File: src/rtl/fetch_pkg.sv
// Shared definitions for the instruction-fetch stage: reset/step defaults,
// the per-cycle action encoding and an address-alignment helper.
package fetch_pkg;

  localparam int unsigned ADDR_W      = 32;
  localparam int unsigned INSTR_BYTES = 4;
  localparam logic [ADDR_W-1:0] RESET_PC_DEF = 32'h0000_0000;

  // What the fetch stage does with its state this cycle (reset handled separately)
  typedef enum logic [2:0] {
    ACT_HOLD  = 3'd0,
    ACT_REDIR = 3'd1,
    ACT_STALL = 3'd2,
    ACT_ADV   = 3'd3
  } fetch_act_e;

  function automatic logic [ADDR_W-1:0] word_align(input logic [ADDR_W-1:0] a);
    return a & ~ADDR_W'(3);
  endfunction

endpackage

File: src/rtl/fetch_if.sv
// Fetch-stage control inputs and decode-facing outputs. The perf counter
// signals are always present; they read zero unless FETCH_PERF_EN is defined.
interface fetch_if;
  import fetch_pkg::*;

  logic              stall;
  logic              halt;
  logic              redirect;
  logic [ADDR_W-1:0] redirect_pc;
  logic [ADDR_W-1:0] mem_addr_0;
  logic [ADDR_W-1:0] pc_out;
  logic              bubble_out;
  logic [31:0]       fetch_count;
  logic [31:0]       bubble_count;

  modport master (
    input  stall, halt, redirect, redirect_pc,
    output mem_addr_0, pc_out, bubble_out, fetch_count, bubble_count
  );

  modport slave (
    output stall, halt, redirect, redirect_pc,
    input  mem_addr_0, pc_out, bubble_out, fetch_count, bubble_count
  );

endinterface

File: src/rtl/fetch_perf.sv
// Saturating valid-fetch and bubble counters for the fetch stage.
// Compiled only when FETCH_PERF_EN is defined.
`ifdef FETCH_PERF_EN
module fetch_perf (
  input  logic        clk,
  input  logic        rst,
  input  logic        fetch_inc_i,
  input  logic        bubble_inc_i,
  output logic [31:0] fetch_count_o,
  output logic [31:0] bubble_count_o
);

  logic [31:0] fetch_cnt_q, fetch_cnt_d;
  logic [31:0] bubble_cnt_q, bubble_cnt_d;

  // Increment on request, stick at all-ones
  always_comb begin
    fetch_cnt_d  = fetch_cnt_q;
    bubble_cnt_d = bubble_cnt_q;
    if (fetch_inc_i && (fetch_cnt_q != 32'hFFFF_FFFF)) begin
      fetch_cnt_d = fetch_cnt_q + 32'd1;
    end
    if (bubble_inc_i && (bubble_cnt_q != 32'hFFFF_FFFF)) begin
      bubble_cnt_d = bubble_cnt_q + 32'd1;
    end
  end

  always_ff @(posedge clk) begin
    if (rst) begin
      fetch_cnt_q  <= 32'd0;
      bubble_cnt_q <= 32'd0;
    end else begin
      fetch_cnt_q  <= fetch_cnt_d;
      bubble_cnt_q <= bubble_cnt_d;
    end
  end

  assign fetch_count_o  = fetch_cnt_q;
  assign bubble_count_o = bubble_cnt_q;

endmodule
`endif

File: src/rtl/fetch.sv
// Instruction-fetch stage: owns the fetch PC, issues memory addresses and
// tags the returning word for decode. FETCH_PERF_EN adds fetch/bubble counters.
module fetch
  import fetch_pkg::*;
#(
  parameter logic [ADDR_W-1:0] RESET_PC = RESET_PC_DEF,
  parameter int unsigned       PC_STEP  = INSTR_BYTES
) (
  input  logic     clk,
  input  logic     rst,
  fetch_if.master  bus
);

  logic [ADDR_W-1:0] fetch_pc_q, fetch_pc_d;
  logic [ADDR_W-1:0] pc_out_q, pc_out_d;
  logic              bubble_q, bubble_d;
  logic              pend_valid_q, pend_valid_d;
  logic [ADDR_W-1:0] pend_pc_q, pend_pc_d;
  fetch_act_e        act_c;

  // Priority: halt > (live or pending) redirect > stall > advance
  always_comb begin
    act_c = ACT_ADV;
    if (bus.halt) begin
      act_c = ACT_HOLD;
    end else if (bus.redirect || pend_valid_q) begin
      act_c = ACT_REDIR;
    end else if (bus.stall) begin
      act_c = ACT_STALL;
    end
  end

  always_comb begin
    fetch_pc_d   = fetch_pc_q;
    pc_out_d     = pc_out_q;
    bubble_d     = bubble_q;
    pend_valid_d = pend_valid_q;
    pend_pc_d    = pend_pc_q;
    case (act_c)
      ACT_HOLD: begin
        // A redirect seen while frozen is parked; the latest one wins
        if (bus.redirect) begin
          pend_valid_d = 1'b1;
          pend_pc_d    = word_align(bus.redirect_pc);
        end
      end
      ACT_REDIR: begin
        fetch_pc_d   = bus.redirect ? word_align(bus.redirect_pc) : pend_pc_q;
        pc_out_d     = fetch_pc_q;
        bubble_d     = 1'b1;
        pend_valid_d = 1'b0;
      end
      ACT_STALL: begin
      end
      ACT_ADV: begin
        pc_out_d   = fetch_pc_q;
        bubble_d   = 1'b0;
        fetch_pc_d = fetch_pc_q + ADDR_W'(PC_STEP);
      end
      default: begin
      end
    endcase
  end

  always_ff @(posedge clk) begin
    if (rst) begin
      fetch_pc_q   <= RESET_PC;
      pc_out_q     <= '0;
      bubble_q     <= 1'b1;
      pend_valid_q <= 1'b0;
      pend_pc_q    <= '0;
    end else begin
      fetch_pc_q   <= fetch_pc_d;
      pc_out_q     <= pc_out_d;
      bubble_q     <= bubble_d;
      pend_valid_q <= pend_valid_d;
      pend_pc_q    <= pend_pc_d;
    end
  end

  assign bus.mem_addr_0 = word_align(fetch_pc_q);
  assign bus.pc_out     = pc_out_q;
  assign bus.bubble_out = bubble_q;

`ifdef FETCH_PERF_EN
  logic fetch_inc;
  logic bubble_inc;

  assign fetch_inc  = (act_c == ACT_ADV);
  assign bubble_inc = (act_c == ACT_REDIR);

  fetch_perf u_perf (
    .clk            (clk),
    .rst            (rst),
    .fetch_inc_i    (fetch_inc),
    .bubble_inc_i   (bubble_inc),
    .fetch_count_o  (bus.fetch_count),
    .bubble_count_o (bus.bubble_count)
  );
`else
  assign bus.fetch_count  = 32'd0;
  assign bus.bubble_count = 32'd0;
`endif

endmodule

File: src/flat_wrapper.sv
// flat-port wrapper written by rule: the top's interface ports become plain ports
module fetch_flat import fetch_pkg::*;
#(
  parameter logic [ADDR_W-1:0] RESET_PC = RESET_PC_DEF,
  parameter int unsigned       PC_STEP  = INSTR_BYTES
)
  (clk, rst, bus_stall, bus_halt, bus_redirect, bus_redirect_pc, bus_mem_addr_0, bus_pc_out, bus_bubble_out, bus_fetch_count, bus_bubble_count);
  fetch_if bus_i ();
  input  logic clk;
  input  logic rst;
  input wire logic [$bits(bus_i.stall)-1:0] bus_stall;
  input wire logic [$bits(bus_i.halt)-1:0] bus_halt;
  input wire logic [$bits(bus_i.redirect)-1:0] bus_redirect;
  input wire logic [$bits(bus_i.redirect_pc)-1:0] bus_redirect_pc;
  output wire logic [$bits(bus_i.mem_addr_0)-1:0] bus_mem_addr_0;
  output wire logic [$bits(bus_i.pc_out)-1:0] bus_pc_out;
  output wire logic [$bits(bus_i.bubble_out)-1:0] bus_bubble_out;
  output wire logic [$bits(bus_i.fetch_count)-1:0] bus_fetch_count;
  output wire logic [$bits(bus_i.bubble_count)-1:0] bus_bubble_count;
  assign bus_i.stall = bus_stall;
  assign bus_i.halt = bus_halt;
  assign bus_i.redirect = bus_redirect;
  assign bus_i.redirect_pc = bus_redirect_pc;
  assign bus_mem_addr_0 = bus_i.mem_addr_0;
  assign bus_pc_out = bus_i.pc_out;
  assign bus_bubble_out = bus_i.bubble_out;
  assign bus_fetch_count = bus_i.fetch_count;
  assign bus_bubble_count = bus_i.bubble_count;
  fetch #(.RESET_PC(RESET_PC), .PC_STEP(PC_STEP)) u_core (.clk(clk), .rst(rst), .bus(bus_i));
endmodule
File: config.mk
export PLATFORM = asap7
export DESIGN_NAME = fetch_flat
export DESIGN_NICKNAME = d
export VERILOG_FILES = /design/src/rtl/fetch_pkg.sv /design/src/rtl/fetch_if.sv /design/src/rtl/fetch_perf.sv /design/src/rtl/fetch.sv /design/src/flat_wrapper.sv
export SDC_FILE = /design/constraint.sdc
export NUM_CORES = 1
export LEC_CHECK = 0
export ABC_AREA = 1
export BUFFER_PORTS_ARGS = -buffer_cell BUFx2_ASAP7_75t_R
export CELL_PAD_IN_SITES_DETAIL_PLACEMENT = 1
export CELL_PAD_IN_SITES_GLOBAL_PLACEMENT = 2
export CORE_ASPECT_RATIO = 0.5
export CORE_MARGIN = 2.5
export CORE_UTILIZATION = 36
export CORNER = BC
export DETAILED_ROUTE_END_ITERATION = 7
export PLACE_DENSITY = 0.85
export SYNTH_ARGS = -nofsm -noshare
export SYNTH_HDL_FRONTEND = slang
export SYNTH_HIERARCHICAL = 1
export SYNTH_MINIMUM_KEEP_SIZE = 0
export SYNTH_SLANG_ARGS = --single-unit
File: constraint.sdc
# times in ps, capacitances in fF
create_clock -name clk -period 350 [get_ports clk]
set_input_delay 17.5 -clock clk [delete_from_list [all_inputs] [get_ports clk]]
set_output_delay 17.5 -clock clk [all_outputs]
set_load 2 [all_outputs]
# Word-level counts from Yosys, hierarchy flattened
# Index checks and enable logic that the tools add are counted.
[word_totals]
regBits = 98
mem_bits_rw = 0
memories = 0
elab_cells = 23
inputBits = 37
output_inout_bits = 129
latchBits = 0
rom_bits = 0
[classes]
bitwise = 0
n_addsub = 1
order_cmp = 0
reduce_logical = 6
eq_ne = 3
n_mul = 0
div_mod_pow = 0
shifts = 0
mux = 8
[op_table]
columns = ["op", "n"]
rows = [
  ["$pmux W32 S2", 1],
  ["$add A32 B3 Y32 const B", 1],
  ["$mux W32", 1],
  ["$mux W2", 2],
  ["$pmux W1 S2", 2],
  ["$reduce_bool A2 Y1", 2],
  ["$eq A3 B1 Y1 const B", 1],
  ["$eq A3 B2 Y1 const B", 1],
  ["$logic_not A3 Y1", 1],
  ["$mux W1", 2],
  ["$ne A2 B2 Y1 const B", 1],
  ["$reduce_and A2 Y1", 1],
  ["$reduce_or A2 Y1", 1],
  ["$logic_or A1 B1 Y1", 1],
]

# Depth between registers and ports, before layout
# Gate-level depths: netlist of the first run.
[depth]
word_depth = 6
mapped_depth = 9
mapped_depth_nobuf = 9

# Least setup slack after synthesis of the first run
# Ideal clock, no wire load.
[synth_path]
path_kind = "reg-to-reg"
start = "register u_core.fetch_pc_q[5]"
end = "register u_core.fetch_pc_q[12]"
synth_period_minus_slack_ps = 180.8
arrival_ps = 165.5
required_time_ps = 334.6
path_slack_ps = 169.2
setup_time_ps = 15.4
path_stages_with_launch = 8
cell_sequence = "DFFHQNx1 -> NOR2x1 -> NAND2x2 -> NOR2x2 -> NAND2x1 -> XOR2x2 -> NAND2x1 -> AOI21x1"
[synth_via]
elab_chain_cells = 2
[synth_lines]
columns = ["element", "line", "source"]
rows = [
  ["start: declaration", "fetch.sv:14", "logic [ADDR_W-1:0] fetch_pc_q, fetch_pc_d;"],
  ["start signal: assignment", "fetch.sv:73", "fetch_pc_q <= fetch_pc_d;"],
  ["$add A32 B3 Y32", "fetch.sv:58", "fetch_pc_d = fetch_pc_q + ADDR_W'(PC_STEP);"],
  ["$pmux W32 S2", "fetch.sv:39", "case (act_c)"],
]
# Every way passes these cells.
# A chain may end at the register's enable or synchronous reset.

# Worst setup path after layout of the first run
[layout_path]
start = "register u_core.pend_valid_q"
end = "register u_core.fetch_pc_q[16]"
[layout_via]
elab_chain_cells = 5
[layout_lines]
columns = ["element", "line", "source"]
rows = [
  ["start: declaration", "fetch.sv:17", "logic pend_valid_q, pend_valid_d;"],
  ["start signal: assignment", "fetch.sv:76", "pend_valid_q <= pend_valid_d;"],
  ["$logic_or A1 B1 Y1 *", "fetch.sv:26", "end else if (bus.redirect || pend_valid_q) begin"],
  ["$mux W2 *", "fetch.sv:26", ""],
  ["$mux W2 *", "fetch.sv:24", "if (bus.halt) begin"],
  ["$eq A3 B2 Y1 / $eq A3 B1 Y1 (equally long branches)", "fetch.sv:39", ""],
  ["$pmux W32 S2 / $reduce_bool A2 Y1 (equally long branches)", "-", ""],
]
# Mark *: on every way between the ends. The rest lies on a longest branch, timed or not.

==> run_results.csv, run 1 <==
group,metric,value,unit
run_status,outcome,"finished, final reports clean",
min_path,hold_class,"input pin to flop",
grt,grt-ovfl-total,0,
worst_setup_path,startpoint_type,"flop",
synthesis,avgSynthCellArea,0.114,um2
detailed_routing,first_iter_violations,107,
run,max-cap-violations,0,
worst_setup_path,crit_type,"flop to flop",
synthesis,ys_ff_latch,98,
timing,skew,3.13,ps
finish,nets,873,
finish,multi_input_comb_area,44.1,um2
timing,hold_viol_final,0,
cts,htreeDepth,3,
detailed_routing,wl_m3,855,um
power_and_ir_drop,p_leak,52.1,nW
synthesis,ys_seq_area_share,33.0,%
cts,cts_sinks,98,
timing,drv_slew,0,
floorplan,num_io_pins,166,
cts,clock-root-buffer,"BUFx8",
timing,post-route-min-period,263,ps
floorplan,core_area,230,um2
synthesis,post-synth-top-area-cell,"DFFHQNx1",
worst_setup_path,crit_fanout,44,
cts,clk_latency,43,ps
timing,rsz0062_at_grt,"no",
synthesis,synth.area.top_cells,"DFFHQNx1 (33%), BUFx2 (11%), OA21x2 (10%)",
synthesis,synth.most_common_cell,"BUFx2",
grt,grtUsageTotal,6.16,%
detailed_routing,antenna_left,0,
synthesis,synth_top_flop_cell,"DFFHQNx1",
cts,post_cts.repair.setup_buffers,0,
power_and_ir_drop,intPower,0.000793,W
detailed_routing,dr_wl_m4,237,um
detailed_routing,vias,6088,
detailed_routing,first_pass_iters,4,
timing,hold_slack,6.72,ps
synthesis,synthCells,762,
power_and_ir_drop,p_switching,0.000330,W
power_and_ir_drop,p_sw_share,29.4,%
timing,fin_tns_setup,0,ps
detailed_routing,m2_length,1.02,mm
grt,grt_max_degree,63,
cts,ctsResizeCount,0,
finish,finalNonFillerCells,919,
synthesis,async_flop_share,0,%
power_and_ir_drop,vdd_drop_max,7.18,mV
detailed_routing,via_per_inst,6.62,
timing,slew_headroom,38.4,%
timing,clock.fmax,3800,MHz
worst_setup_path,worstPathCellList,"INVx1 > NOR2x2 > NOR2x2 > NOR2x2 > INVx3 > OA21x2 > OA21x2",
timing,worst-slew-pin-transition,197,ps
placed_design,gp_congestion,0.538,
floorplan,dieArea,430,um2
detailed_routing,routed_wl,2.24,mm
placed_design,place_hpwl,1.76,mm
synthesis,syn_area,86.7,um2
finish,layout-drive-gt1-share,35.2,%
cts,clockBufferDepth,2,
synthesis,synthTopCellsByCount,"BUFx2 (128), DFFHQNx1 (98), NAND2x1 (93), OA21x2 (89), INVx1 (78)",
worst_setup_path,slowest_delay,55,ps
grt,grt_pass1_vias,5903,
timing,timing.final.ws_setup,86.7,ps
power_and_ir_drop,powerDensity,11900,nW/um2
placed_design,place_ws,82.9,ps
detailed_routing,highest_layer,"M5",
synthesis,post-synth-top-area-fraction,33.0,%
cts,cts_tree,"done",
cts,cts.clk_slew.worst_paths,16,ps
floorplan,start_util,37.6,%
cts,numCtsBuffers,9,
floorplan,die_y,16.0,um
worst_setup_path,cp_data_arrival_time,298,ps
worst_setup_path,crit_path_top_delay_cell,"INVx3",
worst_setup_path,cp_common_cell,"NOR2x2",
power_and_ir_drop,clockPowerShare,32.5,%
power_and_ir_drop,power_frac_seq,44.3,%
timing,setup_viol,0,
synthesis,ys_warn_count,33,
finish,area_growth,8.92,%
timing,post-route-period-util,75.2,%
detailed_routing,drc_errors,0,
synthesis,synth_cell_types,25,
floorplan,die_x,26.9,um
worst_setup_path,crit_required,385,ps
finish,nFillCells,1548,
placed_design,numPortBuffers,97,
finish,seq_area,28.6,um2
placed_design,dp_cells,872,
finish,antenna_cells,0,
worst_setup_path,critPathCaptureType,"flop",
power_and_ir_drop,comb_power_share,23.2,%
floorplan,placementRows,39,
grt,grt_pass1_wl,3.39,mm
detailed_routing,drt-wirelength-per-cell,2.43,um
-- cell type report --
cell class,count,share of cell area (%)
Multi-Input combinational cell,444,46.7
Sequential cell,98,30.3
Timing Repair Buffer,135,10.6
Inverter,82,3.89
Tie cell,66,3.06
Clock buffer,15,2.90
Tap cell,78,2.41
Clock inverter,1,0.124
-- per-stage QoR --
| step | cell area (um2) | util (%) | power (W) |
|---|---|---|---|
| 3_3_place_gp | 89.3 | 38.8 | 0.000762 |
| 2_1_floorplan | 89.5 | - | 0.000733 |
| 4_1_cts | 94.4 | 41.0 | 0.00113 |
| 3_5_place_dp | 89.3 | 38.8 | 0.000764 |
| 6_report | 94.4 | 41.0 | 0.00112 |
| 5_1_grt | 94.4 | 41.0 | 0.00116 |
-- state kept, by name (all words and copies together), names as in the netlist --
name	count
u_core/fetch_pc_q	32
u_core/bus.bubble_out	1
u_core/pend_valid_q	1
u_core/pend_pc_q	32
u_core/bus.pc_out	32
-- path summary, 6_finish.rpt --
check,start,end,slack (ps),depth (start not counted)
max,u_core/pend_valid_q,u_core/fetch_pc_q[16],87,7
min,bus_redirect_pc[20],u_core/pend_pc_q[20],7,3
max reg2reg,u_core/pend_valid_q,u_core/fetch_pc_q[16],87,7
min reg2reg,u_core/fetch_pc_q[1],u_core/bus.pc_out[1],37,1
-- power by group through the flow --
stage          sequential (W)  clock [W]  combinational, W
3_5_place_dp         0.000511          0          0.000253
3_3_place_gp         0.000511          0          0.000251
4_1_cts              0.000498   0.000371          0.000262
6_report             0.000498   0.000365          0.000260
2_1_floorplan        0.000506          0          0.000227
5_1_grt              0.000500   0.000383          0.000277
-- cells by family after synthesis --
group,count (synthesis),synth area share (%)
AO/OA/AOI/OAI,250,30.1
XOR/XNOR,2,0.370
buffers and inverters,219,16.1
flip-flops,98,33.0
other,1,0.0505
AND/OR/NAND/NOR,192,20.4
-- critical path: cells and delay by family, from the launching register on --
| family | cells | cell delay [ps] |
|---|---|---|
| simple gates | 3 | 77 |
| flops | 1 | 35 |
| buf+inv | 2 | 68 |
| compound gates | 2 | 48 |
-- layer usage --
layer	track usage, %	vias up
M1	-	2450
M2	15.0	3248
M3	9.87	289
M4	3.27	101
M5	2.32	0
M6	0	0
M7	0	-
-- cells in the final DEF, fill, tap and decap left out --
cell      instances
AND2x2            8
AND3x1            4
AO21x1           67
AO221x1           1
AOI21x1          47
AOI221x1          2
BUFx12            2
BUFx2           130
BUFx24            1
BUFx3             6
BUFx4f            1
BUFx6f            1
BUFx8             9
DFFHQNx1         98
INVx1            77
INVx2             4
INVx3             1
INVx6             1
NAND2x1          93
NAND2x2           3
NAND3x1           5
NOR2x1           73
NOR2x2            5
NOR3x1            1
OA211x2          33
OA21x2           89
OAI21x1          11
TIELOx1          66
XOR2x2            2
-- timing repair --
item | in CTS | in global routing
setup endpoints to repair | 0 | 0
hold endpoints to repair | 31 | 0
hold buffers | 31 | 0
No activity file was read; power rests on OpenSTA's default activity.
==> inputs of run 2 (changes only) <==
CORE_UTILIZATION = 33   (was 36)
PLACE_DENSITY = 0.78   (was 0.85)
clock period = 250 ps   (was 350 ps; I/O delays follow)
==> run_results.csv, run 2 (synthesis gave the netlist of run 1 again) <==
group,metric,value,unit
floorplan,die_x,27.9,um
cts,htreeDepth,3,
detailed_routing,first_pass_iters,3,
detailed_routing,drc_errors,0,
timing,clock.fmax,4820,MHz
placed_design,numPortBuffers,97,
timing,rsz0062_at_grt,"no",
finish,layout_common_cells,"BUFx2 (152), DFFHQNx1 (98), NAND2x1 (93)",
floorplan,start_util,34.3,%
timing,drv_slew,0,
finish,antenna_cells,0,
cts,clockBufferDepth,2,
finish,final_area,96.8,um2
grt,grt_max_degree,63,
timing,post-route-min-period,207,ps
finish,seq_area,28.6,um2
placed_design,gp_congestion,0.528,
detailed_routing,antenna_left,0,
cts,ctsResizeCount,0,
detailed_routing,first_iter_violations,97,
finish,finish.utilization,38.3,%
timing,slew_headroom,53.8,%
grt,grt_pass1_wl,3.42,mm
cts,clock-root-buffer,"BUFx8",
cts,numCtsBuffers,9,
detailed_routing,routed_wl,2.29,mm
power_and_ir_drop,vdd_drop_max,4.33,mV
run,max-cap-violations,0,
cts,cts.clk_slew.worst_paths,17,ps
finish,final_common_cell,"BUFx2",
cts,cts_sinks,98,
power_and_ir_drop,powerDensity,16000,nW/um2
cts,post_cts.repair.setup_buffers,0,
detailed_routing,vias,6246,
finish,multi_input_comb_area,44.1,um2
floorplan,placementRows,41,
worst_setup_path,cp_data_arrival_time,243,ps
worst_setup_path,critPathCaptureType,"flop",
floorplan,num_io_pins,166,
grt,grt-ovfl-total,0,
worst_setup_path,crit_fanout,44,
timing,skew,3.54,ps
finish,layout-drive-gt1-share,37.1,%
worst_setup_path,crit_required,286,ps
detailed_routing,m2_length,1.03,mm
timing,setup_viol,0,
grt,grtUsageTotal,5.96,%
cts,cts_hold_buf,52,
run_status,outcome,"finished, final reports clean",
timing,worst-slew-pin-transition,148,ps
grt,grt_pass1_vias,5997,
min_path,hold_class,"input pin to flop",
detailed_routing,drt-wirelength-per-cell,2.41,um
floorplan,core_area,253,um2
detailed_routing,dr_wl_m4,221,um
timing,fin_tns_setup,0,ps
worst_setup_path,startpoint_type,"flop",
timing,post-route-period-util,83.0,%
placed_design,dpl_cell_area,89.8,um2
timing,timing.final.ws_setup,42.6,ps
finish,finalNonFillerCells,949,
placed_design,dp_cells,878,
floorplan,dieArea,460,um2
worst_setup_path,crit_type,"flop to flop",
detailed_routing,wl_m3,919,um
cts,clk_latency,45,ps
detailed_routing,via_per_inst,6.58,
cts,cts_tree,"done",
finish,nFillCells,1646,
floorplan,die_y,16.5,um
finish,area_growth,11.7,%
finish,nets,899,
placed_design,place_ws,46.7,ps
power_and_ir_drop,p_leak,53.3,nW
timing,hold_viol_final,0,
placed_design,place_hpwl,1.79,mm
-- run 2: area by class of cell --
type / instances / share of cell area (%)
multi-input cells: 444 / 45.6
flip-flops and latches: 98 / 29.5
repair buffers: 161 / 12.5
inverters: 82 / 3.80
tie cells: 66 / 2.98
well taps: 82 / 2.47
clock buffers: 11 / 2.20
clock inverters: 5 / 0.949
-- run 2: power breakdown --
| part | leakage [nW] | switching, W | internal, W | total (W) |
|---|---|---|---|---|
| combinational | 35.2 | 0.000202 | 0.000171 | 0.000373 |
| clock | 2.30 | 0.000241 | 0.000242 | 0.000483 |
| sequential | 15.8 | 0.0000448 | 0.000651 | 0.000696 |
| total | 53.3 | 0.000487 | 0.00106 | 0.00155 |
-- run 2: worst paths after layout --
kind	from	end	slack, ps	cells after the start
worst max-delay path	u_core/pend_valid_q	u_core/fetch_pc_q[17]	43	7
worst min register to register	u_core/fetch_pc_q[1]	u_core/bus.pc_out[1]	34	1
worst max register to register	u_core/pend_valid_q	u_core/fetch_pc_q[17]	43	7
worst min-delay path	bus_redirect_pc[29]	u_core/pend_pc_q[29]	1	3
-- run 2: through the flow --
step / hold slack [ps] / total power (W)
after floorplan: 17.3 / 0.00103
after global placement: 36.0 / 0.00107
after detailed placement: 36.2 / 0.00107
after CTS: 0.00368 / 0.00156
after global routing: 0.0581 / 0.00160
final: 1.32 / 0.00155
-- run 2: critical path: stages, from the launching register on --
cell and delay, ps:
DFFHQNx1 35, INVx1 14, NOR2x2 15, NOR2x2 16
NOR2x2 14, INVx3 32, OA21x2 31, OA21x2 16
-- run 2: per-layer routing --
metal	global-route usage [%]	vias up	share of wire [%]
M7	0	-	0
M4	2.83	103	9.7
M2	14.3	3367	45
M5	2.08	0	5.2
M6	0	0	0
M3	10.0	274	40
M1	-	2502	-
